This design was run with modified .lib files in place of the original ASAP7 PDK's. Gate delays, capacitances and power were changed (see the excerpt below), so these are not the results of the original ASAP7. The PDK's .lef, .gds and wire RC files are unchanged.

## config.mk

```make
export PLATFORM = asap7
export DESIGN_NAME = placar_ataque
export DESIGN_NICKNAME = d
export VERILOG_FILES = /design/src/rtl/placar_ataque.sv
export SDC_FILE = /design/constraint.sdc
export NUM_CORES = 1
export LEC_CHECK = 0
export ABC_AREA = 1
export BC_NLDM_LIB_FILES = /design/modified/asap7sc7p5t_AO_RVT_FF_nldm_211120.lib /design/modified/asap7sc7p5t_INVBUF_RVT_FF_nldm_220122.lib /design/modified/asap7sc7p5t_OA_RVT_FF_nldm_211120.lib /design/modified/asap7sc7p5t_SIMPLE_RVT_FF_nldm_211120.lib /design/modified/asap7sc7p5t_SEQ_RVT_FF_nldm_220123.lib
export BUFFER_PORTS_ARGS = -buffer_cell BUFx2_ASAP7_75t_R
export CELL_PAD_IN_SITES_DETAIL_PLACEMENT = 1
export CELL_PAD_IN_SITES_GLOBAL_PLACEMENT = 1
export CORE_UTILIZATION = 42
export CORNER = BC
export CTS_BUF_LIST = BUFx16f_ASAP7_75t_R
export DETAILED_ROUTE_END_ITERATION = 8
export PLACE_DENSITY = 0.8
export SETUP_SLACK_MARGIN = 15.0
export SYNTH_ARGS = -nofsm -noshare
export SYNTH_HDL_FRONTEND = slang
export SYNTH_SLANG_ARGS = --single-unit
export TNS_END_PERCENT = 100
```

## constraint.sdc

```tcl
# times in ps, capacitances in fF
create_clock -name clock -period 150 [get_ports clock]
set_input_delay 7.5 -clock clock [delete_from_list [all_inputs] [get_ports clock]]
set_output_delay 7.5 -clock clock [all_outputs]
set_load 10 [all_outputs]
```

## src/rtl/placar_ataque.sv

```systemverilog
// Scoreboard stage after the attack manager: BCD shot/hit counters, remaining ship
// cells, win/lose detection and pulse-stretched RGB result LEDs.
module placar_ataque #(
    parameter int MAX_TIROS   = 20,
    parameter int STATUS_HOLD = 381,
    parameter int HOLD_W      = 9
) (
    input  logic       clock,
    input  logic       reset_n,
    input  logic       enable,
    input  logic       tiro,
    input  logic       acerto,
    input  logic       repetido,
    input  logic [5:0] navios,
    output logic [3:0] tiros_dez,
    output logic [3:0] tiros_uni,
    output logic [3:0] acertos_dez,
    output logic [3:0] acertos_uni,
    output logic [5:0] restantes,
    output logic [1:0] estado,
    output logic       vitoria,
    output logic       derrota,
    output logic       led_r,
    output logic       led_g,
    output logic       led_b
);

    typedef enum logic [1:0] {
        OCIOSO  = 2'b00,
        JOGANDO = 2'b01,
        VITORIA = 2'b10,
        DERROTA = 2'b11
    } estado_t;

    localparam logic [3:0]        MAX_DEZ   = 4'(MAX_TIROS / 10);
    localparam logic [3:0]        MAX_UNI   = 4'(MAX_TIROS % 10);
    localparam logic [7:0]        MAX_BCD   = {MAX_DEZ, MAX_UNI};
    localparam logic [HOLD_W-1:0] HOLD_INIT = HOLD_W'(STATUS_HOLD);

    estado_t           state_q, state_d;
    logic [7:0]        tiros_q, tiros_d;
    logic [7:0]        acertos_q, acertos_d;
    logic [5:0]        restantes_q, restantes_d;
    logic [HOLD_W-1:0] hold_q, hold_d;
    logic              led_r_q, led_r_d;
    logic              led_g_q, led_g_d;
    logic              led_b_q, led_b_d;
    logic              vitoria_q, vitoria_d;
    logic              derrota_q, derrota_d;

    // Two-digit BCD increment that saturates at 99.
    function automatic logic [7:0] bcd_inc(input logic [7:0] v);
        if (v == 8'h99) begin
            return v;
        end else if (v[3:0] == 4'd9) begin
            return {v[7:4] + 4'd1, 4'd0};
        end else begin
            return {v[7:4], v[3:0] + 4'd1};
        end
    endfunction

    always_comb begin
        // NOTE: every signal gets its hold value first so no path leaves one unassigned (no latches).
        state_d     = state_q;
        tiros_d     = tiros_q;
        acertos_d   = acertos_q;
        restantes_d = restantes_q;
        hold_d      = hold_q;
        led_r_d     = led_r_q;
        led_g_d     = led_g_q;
        led_b_d     = led_b_q;

        if (!enable) begin
            state_d     = OCIOSO;
            tiros_d     = 8'h00;
            acertos_d   = 8'h00;
            restantes_d = 6'd0;
            hold_d      = '0;
            led_r_d     = 1'b0;
            led_g_d     = 1'b0;
            led_b_d     = 1'b0;
        end else begin
            case (state_q)
                OCIOSO: begin
                    tiros_d     = 8'h00;
                    acertos_d   = 8'h00;
                    restantes_d = navios;
                    hold_d      = '0;
                    led_r_d     = 1'b0;
                    led_b_d     = 1'b0;
                    if (navios == 6'd0) begin
                        state_d = VITORIA;
                        led_g_d = 1'b1;
                    end else begin
                        state_d = JOGANDO;
                        led_g_d = 1'b0;
                    end
                end

                JOGANDO: begin
                    if (tiro) begin
                        hold_d  = HOLD_INIT;
                        led_b_d = repetido;
                        led_g_d = !repetido && acerto;
                        led_r_d = !repetido && !acerto;
                        if (!repetido) begin
                            tiros_d = bcd_inc(tiros_q);
                            if (acerto) begin
                                acertos_d = bcd_inc(acertos_q);
                                if (restantes_q != 6'd0) begin
                                    restantes_d = restantes_q - 6'd1;
                                end
                            end
                        end
                    end else if (hold_q != '0) begin
                        hold_d = hold_q - HOLD_W'(1);
                        if (hold_q == HOLD_W'(1)) begin
                            led_r_d = 1'b0;
                            led_g_d = 1'b0;
                            led_b_d = 1'b0;
                        end
                    end

                    // Victory is tested first so a sinking hit on the last allowed shot wins.
                    if (restantes_d == 6'd0) begin
                        state_d = VITORIA;
                        hold_d  = '0;
                        led_r_d = 1'b0;
                        led_g_d = 1'b1;
                        led_b_d = 1'b0;
                    end else if (tiros_d == MAX_BCD) begin
                        state_d = DERROTA;
                        hold_d  = '0;
                        led_r_d = 1'b1;
                        led_g_d = 1'b0;
                        led_b_d = 1'b0;
                    end
                end

                VITORIA, DERROTA: begin
                end
            endcase
        end

        vitoria_d = (state_d == VITORIA);
        derrota_d = (state_d == DERROTA);
    end

    // NOTE: sequential state uses non-blocking assignments so all flops update from pre-edge values.
    always_ff @(posedge clock or negedge reset_n) begin
        if (!reset_n) begin
            state_q     <= OCIOSO;
            tiros_q     <= 8'h00;
            acertos_q   <= 8'h00;
            restantes_q <= 6'd0;
            hold_q      <= '0;
            led_r_q     <= 1'b0;
            led_g_q     <= 1'b0;
            led_b_q     <= 1'b0;
            vitoria_q   <= 1'b0;
            derrota_q   <= 1'b0;
        end else begin
            state_q     <= state_d;
            tiros_q     <= tiros_d;
            acertos_q   <= acertos_d;
            restantes_q <= restantes_d;
            hold_q      <= hold_d;
            led_r_q     <= led_r_d;
            led_g_q     <= led_g_d;
            led_b_q     <= led_b_d;
            vitoria_q   <= vitoria_d;
            derrota_q   <= derrota_d;
        end
    end

    assign tiros_dez   = tiros_q[7:4];
    assign tiros_uni   = tiros_q[3:0];
    assign acertos_dez = acertos_q[7:4];
    assign acertos_uni = acertos_q[3:0];
    assign restantes   = restantes_q;
    assign estado      = state_q;
    assign vitoria     = vitoria_q;
    assign derrota     = derrota_q;
    assign led_r       = led_r_q;
    assign led_g       = led_g_q;
    assign led_b       = led_b_q;

endmodule
```

## asap7_excerpts/config.mk

```make
# Excerpt of asap7/config.mk
# The design's config.mk overrides what is set with ?=.
export DONT_USE_CELLS          = *x1p*_ASAP7* *xp*_ASAP7*
export DONT_USE_CELLS          += SDF* ICG*
export IO_PLACER_H             ?= M4
export IO_PLACER_V             ?= M5
export MIN_ROUTING_LAYER       ?= M2
export MIN_CLK_ROUTING_LAYER   ?= M4
export MAX_ROUTING_LAYER       ?= M7
```

## asap7_excerpts/tech.lef

```lef
# Excerpt of asap7/lef/asap7_tech_1x_201209.lef
LAYER M2
  TYPE ROUTING ;
  DIRECTION HORIZONTAL ;
  WIDTH 0.018 ;
  PITCH 0.045 0.036 ;
END M2
LAYER M3
  TYPE ROUTING ;
  DIRECTION VERTICAL ;
  PITCH 0.036 ;
  WIDTH 0.018 ;
END M3
LAYER M4
  TYPE ROUTING ;
  DIRECTION HORIZONTAL ;
  PITCH 0.048 ;
  WIDTH 0.024 ;
END M4
LAYER M5
  TYPE ROUTING ;
  DIRECTION VERTICAL ;
  PITCH 0.048 ;
  WIDTH 0.024 ;
END M5
LAYER M6
  TYPE ROUTING ;
  DIRECTION HORIZONTAL ;
  PITCH 0.064 ;
  WIDTH 0.032 ;
END M6
LAYER M7
  TYPE ROUTING ;
  DIRECTION VERTICAL ;
  PITCH 0.064 ;
  WIDTH 0.032 ;
  TYPE ROUTING ;
  DIRECTION VERTICAL ;
END M7
# Excerpt of asap7/lef/asap7sc7p5t_28_R_1x_220121a.lef
SITE asap7sc7p5t
  CLASS CORE ;
  SIZE 0.054 BY 0.270 ;
END asap7sc7p5t
```

## asap7_excerpts/setRC.tcl

```tcl
# Excerpt of asap7/setRC.tcl
# kohm/um and fF/um, for estimates until the routed wires are extracted.
set_layer_rc -layer M2 -resistance 4.62311E-02 -capacitance 1.84542E-01
set_layer_rc -layer M3 -resistance 3.63251E-02 -capacitance 1.53955E-01
set_layer_rc -layer M4 -resistance 2.03083E-02 -capacitance 1.89434E-01
set_layer_rc -layer M5 -resistance 1.93005E-02 -capacitance 1.71593E-01
set_layer_rc -layer M6 -resistance 1.18619E-02 -capacitance 1.76146E-01
set_layer_rc -layer M7 -resistance 1.25311E-02 -capacitance 1.47030E-01
set_wire_rc -signal -resistance 3.23151E-02 -capacitance 1.73323E-01
set_wire_rc -clock -resistance 5.13971E-02 -capacitance 1.44549E-01
```

## asap7_excerpts/modified/cells.lib

```liberty
/* modified .lib: these are not the original PDK's values */
/* An excerpt, not the whole library; the values are the modified ones that the flow read. Cells:
   for some kinds of gate, the type with the most total area after synthesis of run 1. It also
   covers part of the worst setup path after layout of run 1. Some of that path's arcs have their
   delay table, with only the index points near the path's slews and loads. The other tables are
   samples, cut to their first index points. All files have the units and conditions of the first.
   Other cells, attributes and tables are omitted. */
/* /design/modified/asap7sc7p5t_AO_RVT_FF_nldm_211120.lib (modified) */
library (asap7sc7p5t_AO_RVT_FF_nldm_211120) {
  delay_model : table_lookup;
  capacitive_load_unit (1,ff);
  leakage_power_unit : "1pW";
  time_unit : "1ps";
  voltage_unit : "1V";
  nom_voltage : 0.77;
  lu_table_template (delay_template_7x7_x1) {
    variable_1 : input_net_transition;
    variable_2 : total_output_net_capacitance;
  }
  cell (AOI21x1_ASAP7_75t_R) {
    area : 0.11664;
    pin (Y) {
      direction : output;
      function : "(!A1 * !B) + (!A2 * !B)";
      max_capacitance : 23.04;
      timing () {
        related_pin : "A1";
        timing_sense : negative_unate;
        timing_type : combinational;
        cell_rise (delay_template_7x7_x1) {
          index_1 ("5, 10, 20");
          index_2 ("1.44, 2.88");
          values ( \
            "9.3379, 13.2767", \
            "10.4717, 14.4513", \
            "12.3649, 16.774" \
          );
        }
      }
    }
    pin (A1) {
      direction : input;
      capacitance : 1.05382;
    }
    pin (A2) {
      direction : input;
      capacitance : 0.926304;
    }
    pin (B) {
      direction : input;
      capacitance : 1.05538;
    }
  }
  cell (AOI22x1_ASAP7_75t_R) {
    area : 0.1458;
    leakage_power () {
      value : 116.568;
    }
    pin (Y) {
      direction : output;
      function : "(!A1 * !B1) + (!A1 * !B2) + (!A2 * !B1) + (!A2 * !B2)";
      max_capacitance : 46.08;
    }
    pin (A1) {
      direction : input;
      capacitance : 1.01907;
    }
    pin (A2) {
      direction : input;
      capacitance : 1.13472;
    }
    pin (B1) {
      direction : input;
      capacitance : 0.937711;
    }
    pin (B2) {
      direction : input;
      capacitance : 1.06128;
    }
  }
}
/* /design/modified/asap7sc7p5t_INVBUF_RVT_FF_nldm_220122.lib (modified) */
library (asap7sc7p5t_INVBUF_RVT_FF_nldm_211120) {
  lu_table_template (delay_template_7x7_x1) {
    variable_1 : input_net_transition;
    variable_2 : total_output_net_capacitance;
  }
  power_lut_template (power_template_7x7_x1) {
    variable_1 : input_transition_time;
    variable_2 : total_output_net_capacitance;
  }
  cell (BUFx2_ASAP7_75t_R) {
    area : 0.0729;
    leakage_power () {
      value : 46.0987;
    }
    pin (Y) {
      direction : output;
      function : "A";
      max_capacitance : 92.16;
    }
    pin (A) {
      direction : input;
      capacitance : 0.634746;
    }
  }
  cell (BUFx3_ASAP7_75t_R) {
    area : 0.08748;
    pin (Y) {
      direction : output;
      function : "A";
      max_capacitance : 92.16;
      timing () {
        related_pin : "A";
        timing_sense : positive_unate;
        timing_type : combinational;
        cell_rise (delay_template_7x7_x1) {
          index_1 ("10, 20, 40");
          index_2 ("1.44, 2.88, 5.76");
          values ( \
            "11.0274, 12.4132, 14.8381", \
            "13.2934, 14.6958, 17.1313", \
            "16.2935, 17.7479, 20.2108" \
          );
        }
      }
    }
    pin (A) {
      direction : input;
      capacitance : 0.762864;
    }
  }
  cell (INVx1_ASAP7_75t_R) {
    area : 0.04374;
    leakage_power () {
      value : 21.5267;
    }
    pin (Y) {
      direction : output;
      function : "!A";
      max_capacitance : 46.08;
      timing () {
        related_pin : "A";
        timing_sense : negative_unate;
        timing_type : combinational;
        cell_fall (delay_template_7x7_x1) {
          index_1 ("10, 20");
          index_2 ("2.88, 5.76, 11.52");
          values ( \
            "6.82182, 10.7848, 18.7534", \
            "8.61534, 12.7495, 20.6612" \
          );
        }
      }
      internal_power () {
        related_pin : "A";
        rise_power (power_template_7x7_x1) {
          index_1 ("5, 10, 20");
          index_2 ("0.72, 1.44, 2.88");
          values ( \
            "0.117086, 0.120587, 0.123461", \
            "0.112733, 0.114841, 0.116974", \
            "0.114254, 0.115077, 0.115764" \
          );
        }
      }
    }
    pin (A) {
      direction : input;
      capacitance : 0.74525;
    }
  }
}
/* /design/modified/asap7sc7p5t_OA_RVT_FF_nldm_211120.lib (modified) */
library (asap7sc7p5t_OA_RVT_FF_nldm_211120) {
  lu_table_template (delay_template_7x7_x1) {
    variable_1 : input_net_transition;
    variable_2 : total_output_net_capacitance;
  }
  cell (OA21x2_ASAP7_75t_R) {
    area : 0.10206;
    leakage_power () {
      value : 89.9787;
    }
    pin (Y) {
      direction : output;
      function : "(A1 * B) + (A2 * B)";
      max_capacitance : 92.16;
      timing () {
        related_pin : "A1";
        timing_sense : positive_unate;
        timing_type : combinational;
        cell_rise (delay_template_7x7_x1) {
          index_1 ("5, 10");
          index_2 ("1.44, 2.88, 5.76");
          values ( \
            "14.3599, 16.6833, 20.6631", \
            "15.7017, 18.0256, 22.0023" \
          );
        }
      }
    }
    pin (A1) {
      direction : input;
      capacitance : 0.717294;
    }
    pin (A2) {
      direction : input;
      capacitance : 0.752248;
    }
    pin (B) {
      direction : input;
      capacitance : 0.738132;
    }
  }
}
/* /design/modified/asap7sc7p5t_SIMPLE_RVT_FF_nldm_211120.lib (modified) */
library (asap7sc7p5t_SIMPLE_RVT_FF_nldm_250407) {
  lu_table_template (delay_template_7x7) {
    variable_1 : input_net_transition;
    variable_2 : total_output_net_capacitance;
  }
  power_lut_template (power_template_7x7) {
    variable_1 : input_transition_time;
    variable_2 : total_output_net_capacitance;
  }
  cell (AND2x2_ASAP7_75t_R) {
    area : 0.08748;
    cell_leakage_power : 51.1781;
    leakage_power () {
      value : 51.1781;
    }
    pin (Y) {
      direction : output;
      function : "(A * B)";
      max_capacitance : 92.16;
      timing () {
        related_pin : "A";
        timing_sense : positive_unate;
        timing_type : combinational;
        cell_rise (delay_template_7x7) {
          index_1 ("5, 10");
          index_2 ("1.44, 2.88");
          values ( \
            "13.9268, 16.3115", \
            "14.8564, 17.2388" \
          );
        }
      }
    }
    pin (A) {
      direction : input;
      capacitance : 0.531595;
    }
    pin (B) {
      direction : input;
      capacitance : 0.54239;
    }
  }
  cell (NAND2x1_ASAP7_75t_R) {
    area : 0.08748;
    cell_leakage_power : 38.7021;
    leakage_power () {
      value : 38.7021;
    }
    pin (Y) {
      direction : output;
      function : "(!A) + (!B)";
      max_capacitance : 46.08;
      timing () {
        related_pin : "A";
        timing_sense : negative_unate;
        timing_type : combinational;
        cell_rise (delay_template_7x7) {
          index_1 ("5, 10");
          index_2 ("0.72, 1.44");
          values ( \
            "6.04885, 7.61062", \
            "7.3273, 8.8984" \
          );
        }
      }
    }
    pin (A) {
      direction : input;
      capacitance : 1.32715;
    }
    pin (B) {
      direction : input;
      capacitance : 1.32908;
    }
  }
  cell (NOR2x1_ASAP7_75t_R) {
    area : 0.08748;
    cell_leakage_power : 47.7078;
    leakage_power () {
      value : 47.7078;
    }
    pin (Y) {
      direction : output;
      function : "(!A * !B)";
      max_capacitance : 46.08;
      timing () {
        related_pin : "B";
        timing_sense : negative_unate;
        timing_type : combinational;
        cell_rise (delay_template_7x7) {
          index_1 ("5, 10, 20, 40");
          index_2 ("0.72, 1.44, 2.88, 5.76, 11.52");
          values ( \
            "3.88248, 5.158, 7.61807, 12.4467, 22.0255", \
            "4.77799, 6.12956, 8.6097, 13.4564, 23.0527", \
            "5.92719, 7.73663, 10.6395, 15.5102, 25.1255", \
            "7.46681, 9.81877, 13.6091, 19.5586, 29.3253" \
          );
        }
      }
      internal_power () {
        related_pin : "B";
        rise_power (power_template_7x7) {
          index_1 ("5, 10, 20");
          index_2 ("0.72, 1.44, 2.88");
          values ( \
            "0.402116, 0.411409, 0.418883", \
            "0.391784, 0.399491, 0.409647", \
            "0.389958, 0.393869, 0.400346" \
          );
        }
      }
    }
    pin (A) {
      direction : input;
      capacitance : 0.936918;
    }
    pin (B) {
      direction : input;
      capacitance : 0.949603;
    }
  }
  cell (NOR3x1_ASAP7_75t_R) {
    area : 0.16038;
    pin (Y) {
      direction : output;
      function : "(!A * !B * !C)";
      max_capacitance : 46.08;
      timing () {
        related_pin : "C";
        timing_sense : negative_unate;
        timing_type : combinational;
        cell_fall (delay_template_7x7) {
          index_1 ("5, 10");
          index_2 ("0.72, 1.44, 2.88");
          values ( \
            "6.15356, 7.36808, 9.69085", \
            "7.12094, 8.34581, 10.6792" \
          );
        }
      }
    }
    pin (A) {
      direction : input;
      capacitance : 1.2343;
    }
    pin (B) {
      direction : input;
      capacitance : 1.20098;
    }
    pin (C) {
      direction : input;
      capacitance : 1.16719;
    }
  }
  cell (OR4x1_ASAP7_75t_R) {
    area : 0.10206;
    cell_leakage_power : 61.4611;
    leakage_power () {
      value : 61.4611;
    }
    pin (Y) {
      direction : output;
      function : "(A) + (B) + (C) + (D)";
      max_capacitance : 46.08;
      timing () {
        related_pin : "A";
        timing_sense : positive_unate;
        timing_type : combinational;
        cell_rise (delay_template_7x7) {
          index_1 ("5, 10, 20");
          index_2 ("0.72, 1.44");
          values ( \
            "10.4719, 12.634", \
            "11.9681, 14.1329", \
            "14.0306, 16.2386" \
          );
        }
      }
    }
    pin (A) {
      direction : input;
      capacitance : 0.775177;
    }
    pin (B) {
      direction : input;
      capacitance : 0.724101;
    }
    pin (C) {
      direction : input;
      capacitance : 0.722554;
    }
    pin (D) {
      direction : input;
      capacitance : 0.743923;
    }
  }
  cell (TIEHIx1_ASAP7_75t_R) {
    area : 0.04374;
    cell_leakage_power : 0.821604;
    leakage_power () {
      value : 0.821604;
    }
    pin (H) {
      direction : output;
      function : "1";
    }
  }
  cell (XOR2x2_ASAP7_75t_R) {
    area : 0.16038;
    cell_leakage_power : 152.988;
    leakage_power () {
      value : 152.988;
    }
    pin (Y) {
      direction : output;
      function : "(A * !B) + (!A * B)";
      max_capacitance : 92.16;
      timing () {
        related_pin : "A";
        timing_sense : non_unate;
        timing_type : combinational;
        cell_rise (delay_template_7x7) {
          index_1 ("5, 10, 20");
          index_2 ("1.44, 2.88");
          values ( \
            "26.5221, 29.4904", \
            "28.2068, 31.1799", \
            "31.1368, 34.1123" \
          );
        }
      }
    }
    pin (A) {
      direction : input;
      capacitance : 0.806619;
    }
    pin (B) {
      direction : input;
      capacitance : 0.876209;
    }
  }
}
/* /design/modified/asap7sc7p5t_SEQ_RVT_FF_nldm_220123.lib (modified) */
library (asap7sc7p5t_SEQ_RVT_FF_nldm_220123) {
  lu_table_template (delay_template_7x7) {
    variable_1 : input_net_transition;
    variable_2 : total_output_net_capacitance;
  }
  power_lut_template (passive_power_template_7x1) {
    variable_1 : input_transition_time;
  }
  cell (DFFASRHQNx1_ASAP7_75t_R) {
    area : 0.37908;
    leakage_power () {
      value : 93.4288;
    }
    pin (QN) {
      direction : output;
      function : "IQN";
      max_capacitance : 46.08;
      timing () {
        related_pin : "CLK";
        timing_sense : non_unate;
        timing_type : rising_edge;
        cell_fall (delay_template_7x7) {
          index_1 ("5, 10, 20");
          index_2 ("1.44, 2.88");
          values ( \
            "27.0953, 31.3269", \
            "28.1252, 32.3573", \
            "29.9985, 34.2364" \
          );
        }
      }
    }
    pin (CLK) {
      direction : input;
      capacitance : 0.49812;
      internal_power () {
        when : "(!D * !RESETN * !SETN * !QN)";
        rise_power (passive_power_template_7x1) {
          index_1 ("5, 10, 20");
          values ( \
            "0.25422, 0.250542, 0.246979" \
          );
        }
      }
    }
    pin (D) {
      direction : input;
      capacitance : 0.617195;
    }
    pin (RESETN) {
      direction : input;
      capacitance : 0.79488;
    }
    pin (SETN) {
      direction : input;
      capacitance : 1.15282;
    }
    ff (IQN,IQNN) {
      clear : "!SETN";
      clocked_on : "CLK";
      next_state : "!D";
      preset : "!RESETN";
    }
  }
}
```

The following results are with the modified .lib, not the original.
# --- The excerpt's cells in the synthesized netlist of run 1 ---
synth_cells_by_type:
  columns: ["cell", "n", "area_um2"]
  rows:
  - ["DFFASRHQNx1", 38, 14.405]
  - ["NOR2x1", 112, 9.798]
  - ["NOR3x1", 37, 5.934]
  - ["INVx1", 90, 3.937]
  - ["AOI22x1", 8, 1.166]
  - ["NAND2x1", 12, 1.050]
  - ["OA21x2", 10, 1.021]
  - ["AOI21x1", 8, 0.933]
  - ["AND2x2", 10, 0.875]
  - ["BUFx2", 6, 0.437]
  - ["XOR2x2", 1, 0.160]
  - ["OR4x1", 1, 0.102]
  - ["BUFx3", 1, 0.087]
  - ["TIEHIx1", 1, 0.044]
  - ["other types (17)", 58, 6.707]
  - ["all cells", 393, 46.656]

# --- Slew, load and delay along the final worst setup path of run 1 ---
# With extracted wires. A load is pins plus wire; the timer also models wire resistance, so a delay can differ from the table's value at that load.
layout_path_start:
  kind: "register -> register"
  launch_clock_arrival_ps: 27.3
layout_arcs:
  columns: ["cell", "pins", "edges", "input_wire_delay_ps", "input_slew_ps", "fanout", "load_fF", "arc_delay_ps"]
  rows:
  - ["DFFASRHQNx1", "CLK -> QN", "rise -> fall", 0.0, 7.1, 3, 2.70, 31.2]
  - ["NOR2x1", "B -> Y", "fall -> rise", 0.2, 17.6, 2, 2.50, 9.4]
  - ["INVx1", "A -> Y", "rise -> fall", 0.2, 13.0, 2, 3.53, 8.1]
  - ["NOR2x1", "B -> Y", "fall -> rise", 0.2, 12.5, 3, 3.66, 10.3]
  - ["BUFx3", "A -> Y", "rise -> rise", 0.1, 16.6, 1, 1.30, 12.4]
  - ["NOR3x1", "C -> Y", "rise -> fall", 0.1, 5.3, 1, 1.19, 7.0]
  - ["NOR2x1", "A -> Y", "fall -> rise", 0.1, 9.1, 1, 1.08, 5.7]
  - ["NOR2x1", "B -> Y", "rise -> fall", 0.1, 6.5, 2, 2.47, 6.7]
  - ["NOR3x1", "C -> Y", "fall -> rise", 0.3, 10.9, 1, 1.65, 8.1]
  - ["INVx2", "A -> Y", "rise -> fall", 0.1, 10.4, 2, 2.97, 4.6]
  - ["NOR2x2", "B -> Y", "fall -> rise", 0.3, 6.1, 2, 4.02, 6.4]
  - ["NOR3x2", "A -> Y", "rise -> fall", 0.2, 10.6, 3, 3.75, 7.3]
  - ["AOI21x1", "A1 -> Y", "fall -> rise", 0.5, 12.5, 1, 1.51, 11.1]
  - ["BUFx6f", "A -> Y", "rise -> rise", 0.1, 19.0, 9, 9.88, 15.1]
  - ["NOR2x1", "B -> Y", "rise -> fall", 1.8, 13.3, 1, 1.35, 6.2]
  - ["NOR2x1", "B -> Y", "fall -> rise", 0.2, 7.6, 1, 0.86, 4.6]
layout_path_end:
  arrival_time_ps: 185.9
  t_required_ps: 168.2
  slack_ps: -17.7

The following results are with the modified .lib, not the original.
==> run summary, run 1 <==
Synth cell types - 31
FF-to-FF setup slack - -18 ps
IO Count - 41
WL/cell - 1.66 um
Seq cells post-synth - 38
CP required - 168 ps
setup violators final - 14
Num CTS Buffers - 5
Die Footprint - 157 um^2
grt total ovfl - 0
Initial Utilization - 43.4%
post-synthesis cell count - 393
vias per cell - 5.82
hold path endpoint - estado[0]
Layout Cells excl Fill - 631
Clock Latency Late Sink - 28 ps
H-tree Lvls - 2
Power Total - 1860 uW
# clock sinks - 38
Reg clk slew, reported paths - 7 ps
Final period util - 112%
Max-Cap Viols - 0
clk buf depth - 2
dpl hpwl - 841 um
clk root buf - BUFx16f
Post-Syn Area - 46.7 um^2
R2R Path End - hold_q[2]
PortBufs - 40
CTS Hold Buffers Added - 0
HP Start - enable
yosys warns - 1
post-detailed-route count of antenna-violating nets - 0
Placed Cells - 609
RSZ-0062 raised after global routing - yes
share of cells above drive strength 1 - 34.8%
Slew @ Worst Pin - 110 ps
leakage power - 0.0259 uW
pwr dens - 29300 nW/um^2
Hold Fails Final Rpt - 0
Mean Syn Cell Area - 0.119 um^2
fin crit period - 168 ps
vias in the first global route - 3844
CP startpoint kind - flop
largest family of logic cells by synthesized area - simple AND/OR/NAND/NOR gates
failing checks - negative setup slack
TritonCTS clock tree - built
post-synthesis xor/xnor area fraction - 0.344%
width of the die - 12.5 um
worst-path fanout max - 9
post-route setup slack - -17.7 ps
Worst setup EP type - flop
max-slew violations - 0
CP Class - reg -> reg
Slew HR - 65.7%
Compound-Gate Fraction of Synth Area - 12.1%
Die Y - 12.5 um
first drt pass iteration count - 2
largest net degree at the start of global routing - 39
Hold Path Stages - 4
leading cell types in the layout, fill and taps excluded - 104 x NOR2x1, 79 x INVx1, 74 x BUFx3
Area Growth Syn to Fin - 35.8%
n_diodes - 0
routed vias - 3675
outcome - finished, violations left
depth of the most critical reg-to-reg path - 15
Total Routing Usage GR - 8.95%
register area share after synthesis - 30.9%
first-pass GRT wire length - 1780 um
1st-iter DRT viols - 28
Placer Congestion - 0.533
Worst R2R Start - tiros_q[0]
nets - 566
simple-gate share of the synthesized area - 45.7%
total wire length - 1050 um
Max VDD drop - 12.5 mV
adder-cell share of the synthesized area - 0%
Hold WC Path Type - in -> reg
f_max - 5.96 GHz
commonest non-fill, non-tap cell in the layout - NOR2x1
Residual DRC - 0
Worst EP arrival - 186 ps
Core Rows - 38
core area - 107 um^2
Max Clock Skew - 2.24 ps
## synthesized netlist by cell type
master | n | area share, %
AO32x1 | 1 | 0.25
BUFx2 | 6 | 0.94
AOI21x1 | 8 | 2.0
BUFx3 | 1 | 0.19
XOR2x2 | 1 | 0.34
OAI22x1 | 4 | 1.3
INVx5 | 1 | 0.22
TIEHIx1 | 1 | 0.094
NOR3x2 | 1 | 0.63
AND2x2 | 10 | 1.9
AOI22x1 | 8 | 2.5
INVx2 | 4 | 0.50
DFFASRHQNx1 | 38 | 31
AO22x1 | 2 | 0.56
AND4x1 | 4 | 0.88
OR2x2 | 1 | 0.19
AND5x1 | 1 | 0.25
AO21x1 | 10 | 1.9
NAND3x1 | 3 | 1.0
NAND2x2 | 2 | 0.63
OAI21x1 | 5 | 1.3
NOR3x1 | 37 | 13
OR4x1 | 1 | 0.22
BUFx12f | 1 | 0.56
NAND2x1 | 12 | 2.3
INVx1 | 90 | 8.4
NOR2x2 | 7 | 2.2
OA21x2 | 10 | 2.2
AND3x1 | 10 | 1.9
OA211x2 | 1 | 0.25
NOR2x1 | 112 | 21
## state kept, by name, summed over array words and instances, names as in the netlist
| register | cells |
|---|---|
| derrota | 1 |
| led_b | 1 |
| vitoria | 1 |
| led_g | 1 |
| estado | 2 |
| hold_q | 9 |
| acertos_q | 8 |
| tiros_q | 8 |
| restantes | 6 |
| led_r | 1 |
## worst max-delay path by stage
| stage | from | to | slack [ps] | depth (start not counted) |
|---|---|---|---|---|
| 2_1_floorplan | tiros_q[2] | hold_q[1] | -22 | 15 |
| 3_5_place_dp | tiros_q[0] | hold_q[0] | -16 | 14 |
| 5_1_grt | tiros_q[0] | led_g | -25 | 15 |
| 4_1_cts | tiros_q[2] | led_g | -17 | 14 |
| 3_3_place_gp | tiros_q[2] | hold_q[6] | -13 | 13 |
| 6_report | tiros_q[0] | hold_q[2] | -18 | 15 |
## metrics by stage
step	hold WS, ps	util (%)	setup slack (ps)	cell area [um^2]	setup TNS, ps
final	4.85	58.9	-17.7	63.4	-209
after global routing	4.83	58.9	-24.8	63.4	-317
after CTS	3.85	58.6	-16.9	63.0	-199
after detailed placement	28.1	55.3	-16.4	59.5	-188
after global placement	27.6	55.3	-13.3	59.5	-146
after floorplan	-3.83	-	-22.2	48.6	-296
## report_power, final
part	internal, uW	leakage (uW)	switching, uW	total [uW]
clock network	317	0.000918	165	482
logic	396	0.0231	652	1050
registers	268	0.00194	57.6	325
total	981	0.0259	874	1860
## final cells by class
type / count / area [um^2]
Tie cell: 38 / 1.66
Clock inverter: 3 / 0.160
Clock buffer: 5 / 1.60
Sequential cell: 38 / 14.4
Timing Repair Buffer: 124 / 10.8
Multi-Input combinational cell: 252 / 28.0
Inverter: 95 / 4.48
Fill cell: 849 / 44.1
Tap cell: 76 / 2.22
## cell families after synthesis
group / Yosys count
xor gates and xnor gates: 1
DFF: 38
other: 1
AOI/OAI and AO/OA: 49
and+or+nand+nor: 201
buffers and inverters: 103
## routing by layer
layer	share of wire (%)	global-route usage (%)	wire length, um
M3	55	20.8	579
M7	0	0	0
M6	0	0	0
M2	35	17.7	365
M5	4.0	2.77	42
M4	6.0	1.82	63
## worst max-delay path, cell delays in order, from the launching register on
cell	delay, ps
DFFASRHQNx1	31
NOR2x1	9
INVx1	8
NOR2x1	10
BUFx3	12
NOR3x1	7
NOR2x1	6
NOR2x1	7
NOR3x1	8
INVx2	5
NOR2x2	6
NOR3x2	7
AOI21x1	11
BUFx6f	15
NOR2x1	6
NOR2x1	5
## repair_timing
action,CTS,global route
resized for setup,15,2
pin swaps,20,7
hold endpoints to repair,0,0
setup endpoints to repair,24,25
setup buffers,11,2
gates cloned,1,0
No activity file was read; power rests on OpenSTA's default activity.
==> run 2, diff against run 1 <==
- ABC_AREA: 1 -> 0
- CORE_UTILIZATION: 42 -> 45
- PLACE_DENSITY: 0.8 -> 0.81
- clock period: 150 -> 160 ps (I/O delays scaled with it)
The following results are with the modified .lib, not the original.
==> run 2 against run 1 <==
Effect of this change: the run ends with negative hold slack, negative setup slack unresolved; utilization up 9.3 points; cell count shrank 15%; sequential share of layout area up 3.2 points; die area decreased by 20%; synthesized cell count is 25% lower.
==> run summary, run 2 <==
Die Y - 11.2 um
grt total ovfl - 0
IO Count - 41
largest family of logic cells by synthesized area - compound AO/OA/AOI/OAI gates
Hold WC Path Type - in -> async
RSZ-0062 raised after global routing - yes
failing checks - negative hold slack, negative setup slack
most numerous cell in the Yosys netlist - INVx1
Worst setup EP type - flop
Post-Syn Area - 38.1 um^2
depth of the most critical reg-to-reg path - 10
Reg clk slew, reported paths - 8 ps
post-synthesis xor/xnor area fraction - 1.26%
Mean Syn Cell Area - 0.129 um^2
Area Growth Syn to Fin - 45.6%
CP required - 184 ps
Slew @ Worst Pin - 130 ps
Crit path max-delay family - simple AND/OR/NAND/NOR gates
biggest regs - hold_q (9), acertos_q (8), tiros_q (8)
n_diodes - 0
top post-synthesis cells by count - 44 x INVx1, 38 x DFFASRHQNx1, 31 x AO21x1, 16 x AND3x1, 15 x OAI21x1
hold slack - -1.57 ps
Sequential Area - 14.4 um^2
setup violators final - 23
Worst EP arrival - 253 ps
core area - 81.3 um^2
nets - 482
R2R Path End - led_g
Routed M3 length - 731 um
clk buf depth - 2
1st-iter DRT viols - 95
outcome - finished, violations left
commonest non-fill, non-tap cell in the layout - BUFx3
pwr dens - 29600 nW/um^2
DP Area - 50.8 um^2
post-synthesis cell count - 295
Placed Cells - 504
width of the die - 11.2 um
Hold Fails Final Rpt - 2
area of the multi-input gates - 20.5 um^2
FFs w/ async S/R, synth - 100%
leakage power - 0.0224 uW
adder-cell share of the synthesized area - 0%
yosys warns - 1
vias per cell - 7.27
Initial Utilization - 46.9%
post-route cell area - 55.5 um^2
most frequent CP cell - BUFx6f
Clock Latency Late Sink - 28 ps
Max stage delay on crit path - 35 ps
Final period util - 143%
max reg flops - 9
H-tree Lvls - 2
post-route setup slack - -69.2 ps
register area share after synthesis - 37.8%
Critical Path Slowest Stage Cell - OR5x1
Core Rows - 33
Layout Cells excl Fill - 537
max-slew violations - 0
M2 Routed Length - 433 um
Seq cells post-synth - 38
worst-path fanout max - 6
share of cells above drive strength 1 - 46.7%
largest net degree at the start of global routing - 39
first drt pass iteration count - 3
fillers - 658
prevailing post-synth register cell - DFFASRHQNx1
leading cell types in the layout, fill and taps excluded - 99 x BUFx3, 42 x BUFx2, 38 x DFFASRHQNx1, 38 x TIEHIx1, 35 x INVx1
Placer Congestion - 0.563
Biggest register - hold_q
vias in the first global route - 3600
Num CTS Buffers - 5
CP Class - reg -> reg
post-detailed-route count of antenna-violating nets - 0
Die Footprint - 126 um^2
CP Buf/Inv Count - 2
top-area cell type share of the netlist area - 37.8%
Residual DRC - 0
Max Clock Skew - 2.94 ps
Synth area leader - DFFASRHQNx1
synth top area cells - DFFASRHQNx1 38%, AO21x1 7.1%, INVx1 5.0%
Total Routing Usage GR - 12.0%
cells along the critical path - NAND2x1 -> OR3x2 -> OR5x1 -> OAI21x1 -> AND5x2 -> BUFx6f -> NOR3x2 -> BUFx6f -> AO21x1 -> AO32x1
Max VDD drop - 8.02 mV
Setup TNS - -981 ps
Slew HR - 59.4%
Worst R2R Start - tiros_q[1]
f_max - 4.36 GHz
Synth cell types - 35
TritonCTS clock tree - built
PortBufs - 40
DR WL M4 - 177 um
routed vias - 3903
clk root buf - BUFx16f
Max-Cap Viols - 0
Compound-Gate Fraction of Synth Area - 27.1%
simple-gate share of the synthesized area - 24.3%
CP startpoint kind - flop
dpl hpwl - 771 um
# clock sinks - 38
total wire length - 1370 um
fin crit period - 229 ps
WL/cell - 2.55 um
first-pass GRT wire length - 1890 um
FF-to-FF setup slack - -69 ps
[run 2: cell count changes after synthesis, moves of 6 or more]
cell     delta
NOR2x1    -101
INVx1      -46
NOR3x1     -36
AO21x1     +21
OR3x1      +11
OAI21x1    +10
AND4x1      +9
AO32x1      +9
BUFx2       +8
NOR2x2      -7
AND3x1      +6
[run 2: how the worst max path moves through the flow]
stage,cells past startpoint,start,end,slack (ps)
5_1_grt,10,tiros_q[1],led_g,-70
2_1_floorplan,10,tiros_q[1],hold_q[3],-60
3_5_place_dp,9,tiros_q[1],hold_q[1],-63
3_3_place_gp,9,tiros_q[2],hold_q[1],-59
4_1_cts,10,tiros_q[1],led_b,-58
6_report,10,tiros_q[1],led_g,-69
[run 2: logic make-up after synthesis]
| group | after synthesis |
|---|---|
| compound gates | 94 |
| xor+xnor | 3 |
| buf+inv | 64 |
| flops | 38 |
| other cells | 1 |
| simple gates | 95 |
[run 2: layer usage]
metal | vias to the layer above | GRT usage (%) | share of wire [%]
M4 | 44 | 3.38 | 13
M1 | 1349 | - | -
M2 | 2166 | 25.3 | 32
M7 | - | 0 | 0
M5 | 0 | 3.27 | 2.1
M6 | 0 | 0 | 0
M3 | 344 | 26.2 | 53
[run 2: power breakdown]
part,switching (uW),internal (uW),leakage (uW)
clock network,163,297,0.000907
registers,38.3,237,0.00193
logic,515,394,0.0196
total,716,928,0.0224
[run 2: final cells by class]
class	count	share of cell area, %
clock buffers	5	2.89
repair buffers	151	23.7
well taps	66	3.47
tie cells	38	2.99
multi-input cells	192	36.9
flip-flops and latches	38	26.0
clock inverters	3	0.263
inverters	44	3.78
[run 2: repair_timing]
action | CTS | global route
hold buffers | 1 | 1
setup endpoints to repair | 29 | 33
pin swaps | 25 | 28
setup buffers | 14 | 9
gates resized for setup | 11 | 5
hold endpoints to repair | 1 | 1
[run 2: through the flow]
step | setup WS, ps | util (%) | total power, uW
after CTS | -58.3 | 66.8 | 1590
after detailed placement | -63.0 | 62.4 | 1100
final | -69.2 | 68.3 | 1640
after floorplan | -59.9 | - | 842
after global placement | -59.2 | 62.4 | 1090
after global routing | -70.0 | 68.3 | 1680
==> run 3, diff against run 2 <==
--- a/config.mk
+++ b/config.mk
@@ -17,2 +17,3 @@
 export PLACE_DENSITY = 0.81
+export RECOVER_POWER = 25
 export SETUP_SLACK_MARGIN = 15.0
==> constraint.sdc (replaced) <==
# times in ps, capacitances in fF
create_clock -name clock -period 160 [get_ports clock]
set_input_delay 16 -clock clock [delete_from_list [all_inputs] [get_ports clock]]
set_output_delay 16 -clock clock [all_outputs]
set_load 10 [all_outputs]
The following results are with the modified .lib, not the original.
==> run 3 against run 2 <==
Effect of this change: wire length increased by 3.5%; flip-flop and latch count unchanged; die area unchanged; cell count decreased by 1.1%; power increased by 2.5%; clock skew about the same; critical path type unchanged; combinational power increased by 5.6%; final area decreased by 0.79%; the flow finishes with violations (negative setup slack); first-iteration DRC count decreased by 27%.
==> run summary, run 3 (synthesis gave the netlist of run 2 again) <==
leakage power - 0.0221 uW
Sequential Power Share - 16.4%
Hold WC Path Type - in -> async
largest net degree at the start of global routing - 39
# clock sinks - 38
outcome - finished, violations left
CP startpoint kind - flop
Residual DRC - 0
WL/cell - 2.67 um
Biggest register - hold_q
M4 usage - 3.99%
Clk pwr share - 26.7%
PortBufs - 40
n_diodes - 0
first-pass GRT wire length - 1870 um
core area - 81.3 um^2
Max-Cap Viols - 0
Routed M3 length - 747 um
M2 Track Usage GR - 25.8%
IO Count - 41
Critical Path Slowest Stage Cell - AND5x2
failing checks - negative setup slack
grt M3 use - 25.9%
Die Footprint - 126 um^2
grt total ovfl - 0
GRT busiest layer - M3
Placer Congestion - 0.566
Worst EP arrival - 253 ps
Core Rows - 33
Slew @ Worst Pin - 133 ps
max-slew violations - 0
critical path startpoint - tiros_q[2]
Switch Pwr - 732 uW
Sw Share - 43.4%
f_max - 4.35 GHz
Area Growth Syn to Fin - 44.4%
Comb power frac - 57.0%
Max VDD drop - 9.80 mV
Die Y - 11.2 um
post-route setup slack - -70.1 ps
RSZ-0062 raised after global routing - yes
Worst R2R Start - tiros_q[2]
width of the die - 11.2 um
pwr dens - 30600 nW/um^2
max reg flops - 9
M2 Routed Length - 462 um
leading cell types in the layout, fill and taps excluded - 93 x BUFx3, 41 x BUFx2, 38 x DFFASRHQNx1, 38 x TIEHIx1, 36 x INVx1
Hold Fails Final Rpt - 0
routed vias - 3955
worst-path fanout max - 5
Num CTS Buffers - 5
CP required - 183 ps
Internal Pwr Total - 954 uW
Worst setup EP type - flop
setup violators final - 21
Clock Latency Late Sink - 28 ps
commonest non-fill, non-tap cell in the layout - BUFx3
fin util - 67.7%
biggest regs - hold_q (9), acertos_q (8), tiros_q (8)
share of cells above drive strength 1 - 45.6%
1st-iter DRT viols - 69
CP Class - reg -> reg
Reg clk slew, reported paths - 7 ps
first drt pass iteration count - 4
DR WL M4 - 179 um
Slew HR - 58.6%
total wire length - 1420 um
H-tree Lvls - 2
cells along the critical path - NAND2x1 -> OR3x2 -> OR4x1 -> AOI21x1 -> AND5x2 -> NOR3x2 -> BUFx6f -> AO21x1 -> AO32x1
dpl hpwl - 762 um
Max Clock Skew - 2.95 ps
clk buf depth - 2
Total Routing Usage GR - 12.0%
Final period util - 144%
TritonCTS clock tree - built
vias per cell - 7.45
post-detailed-route count of antenna-violating nets - 0
vias in the first global route - 3563
nets - 477
Initial Utilization - 46.9%
Max stage delay on crit path - 36 ps
Setup TNS - -1042 ps
clk root buf - BUFx16f
fin crit period - 230 ps
==> run 3: cell type report <==
| cell class | count | area [um^2] |
|---|---|---|
| timing repair buffer | 146 | 12.9 |
| clock buffer | 5 | 1.60 |
| sequential | 38 | 14.4 |
| tie | 38 | 1.66 |
| multi-input combinational | 192 | 20.4 |
| fill | 669 | 26.2 |
| tap | 66 | 1.92 |
| clock inverter | 2 | 0.0875 |
| inverter | 44 | 2.10 |
==> run 3: routing by layer <==
metal | vias up | share of wire, %
M7 | - | 0
M6 | 0 | 0
M2 | 2179 | 33
M1 | 1340 | -
M5 | 0 | 2.1
M4 | 46 | 13
M3 | 390 | 53
==> run 3: final timing paths <==
check                               end  slack (ps)  cells after the start
min in group clock         restantes[5]           8                      2
hold / removal             acertos_q[7]           4                      1
setup reg to reg                  led_b         -70                      9
hold reg to reg               hold_q[5]          38                      2
max in group asynchronous    tiros_q[4]         119                      1
setup / recovery                  led_b         -70                      9
==> run 3: what timing repair did <==
action / CTS / global route
pin swaps: 19 / 19
hold buffers: 1 / 0
setup buffers: 16 / 6
endpoints found under the hold margin: 1 / 0
setup endpoints to repair: 29 / 31
gates resized for setup: 10 / 8
==> run 3: worst max-delay path: cells and delay by family (launching register included) <==
| kind | cells | cell delay (ps) |
|---|---|---|
| buf+inv | 1 | 12 |
| compound gates | 3 | 58 |
| flops | 1 | 31 |
| simple gates | 5 | 120 |
==> run 3: metrics by stage <==
step	setup slack (ps)	std cells	total power, uW	hold WS, ps	area, um^2
final	-70.1	531	1690	4.33	55.1
after global routing	-74.2	531	1720	6.92	55.1
after CTS	-60.3	525	1620	5.70	54.2
after detailed placement	-66.8	501	1100	29.7	50.5
after global placement	-62.6	501	1090	29.5	50.5
after floorplan	-59.9	332	842	4.67	39.9
==> run 3: power by group through the flow <==
stage,Clock (uW),Sequential [uW],Combinational [uW]
2_1_floorplan,0,292,551
3_3_place_gp,0,276,810
3_5_place_dp,0,277,820
4_1_cts,450,274,891
5_1_grt,459,278,981
6_report,450,276,960
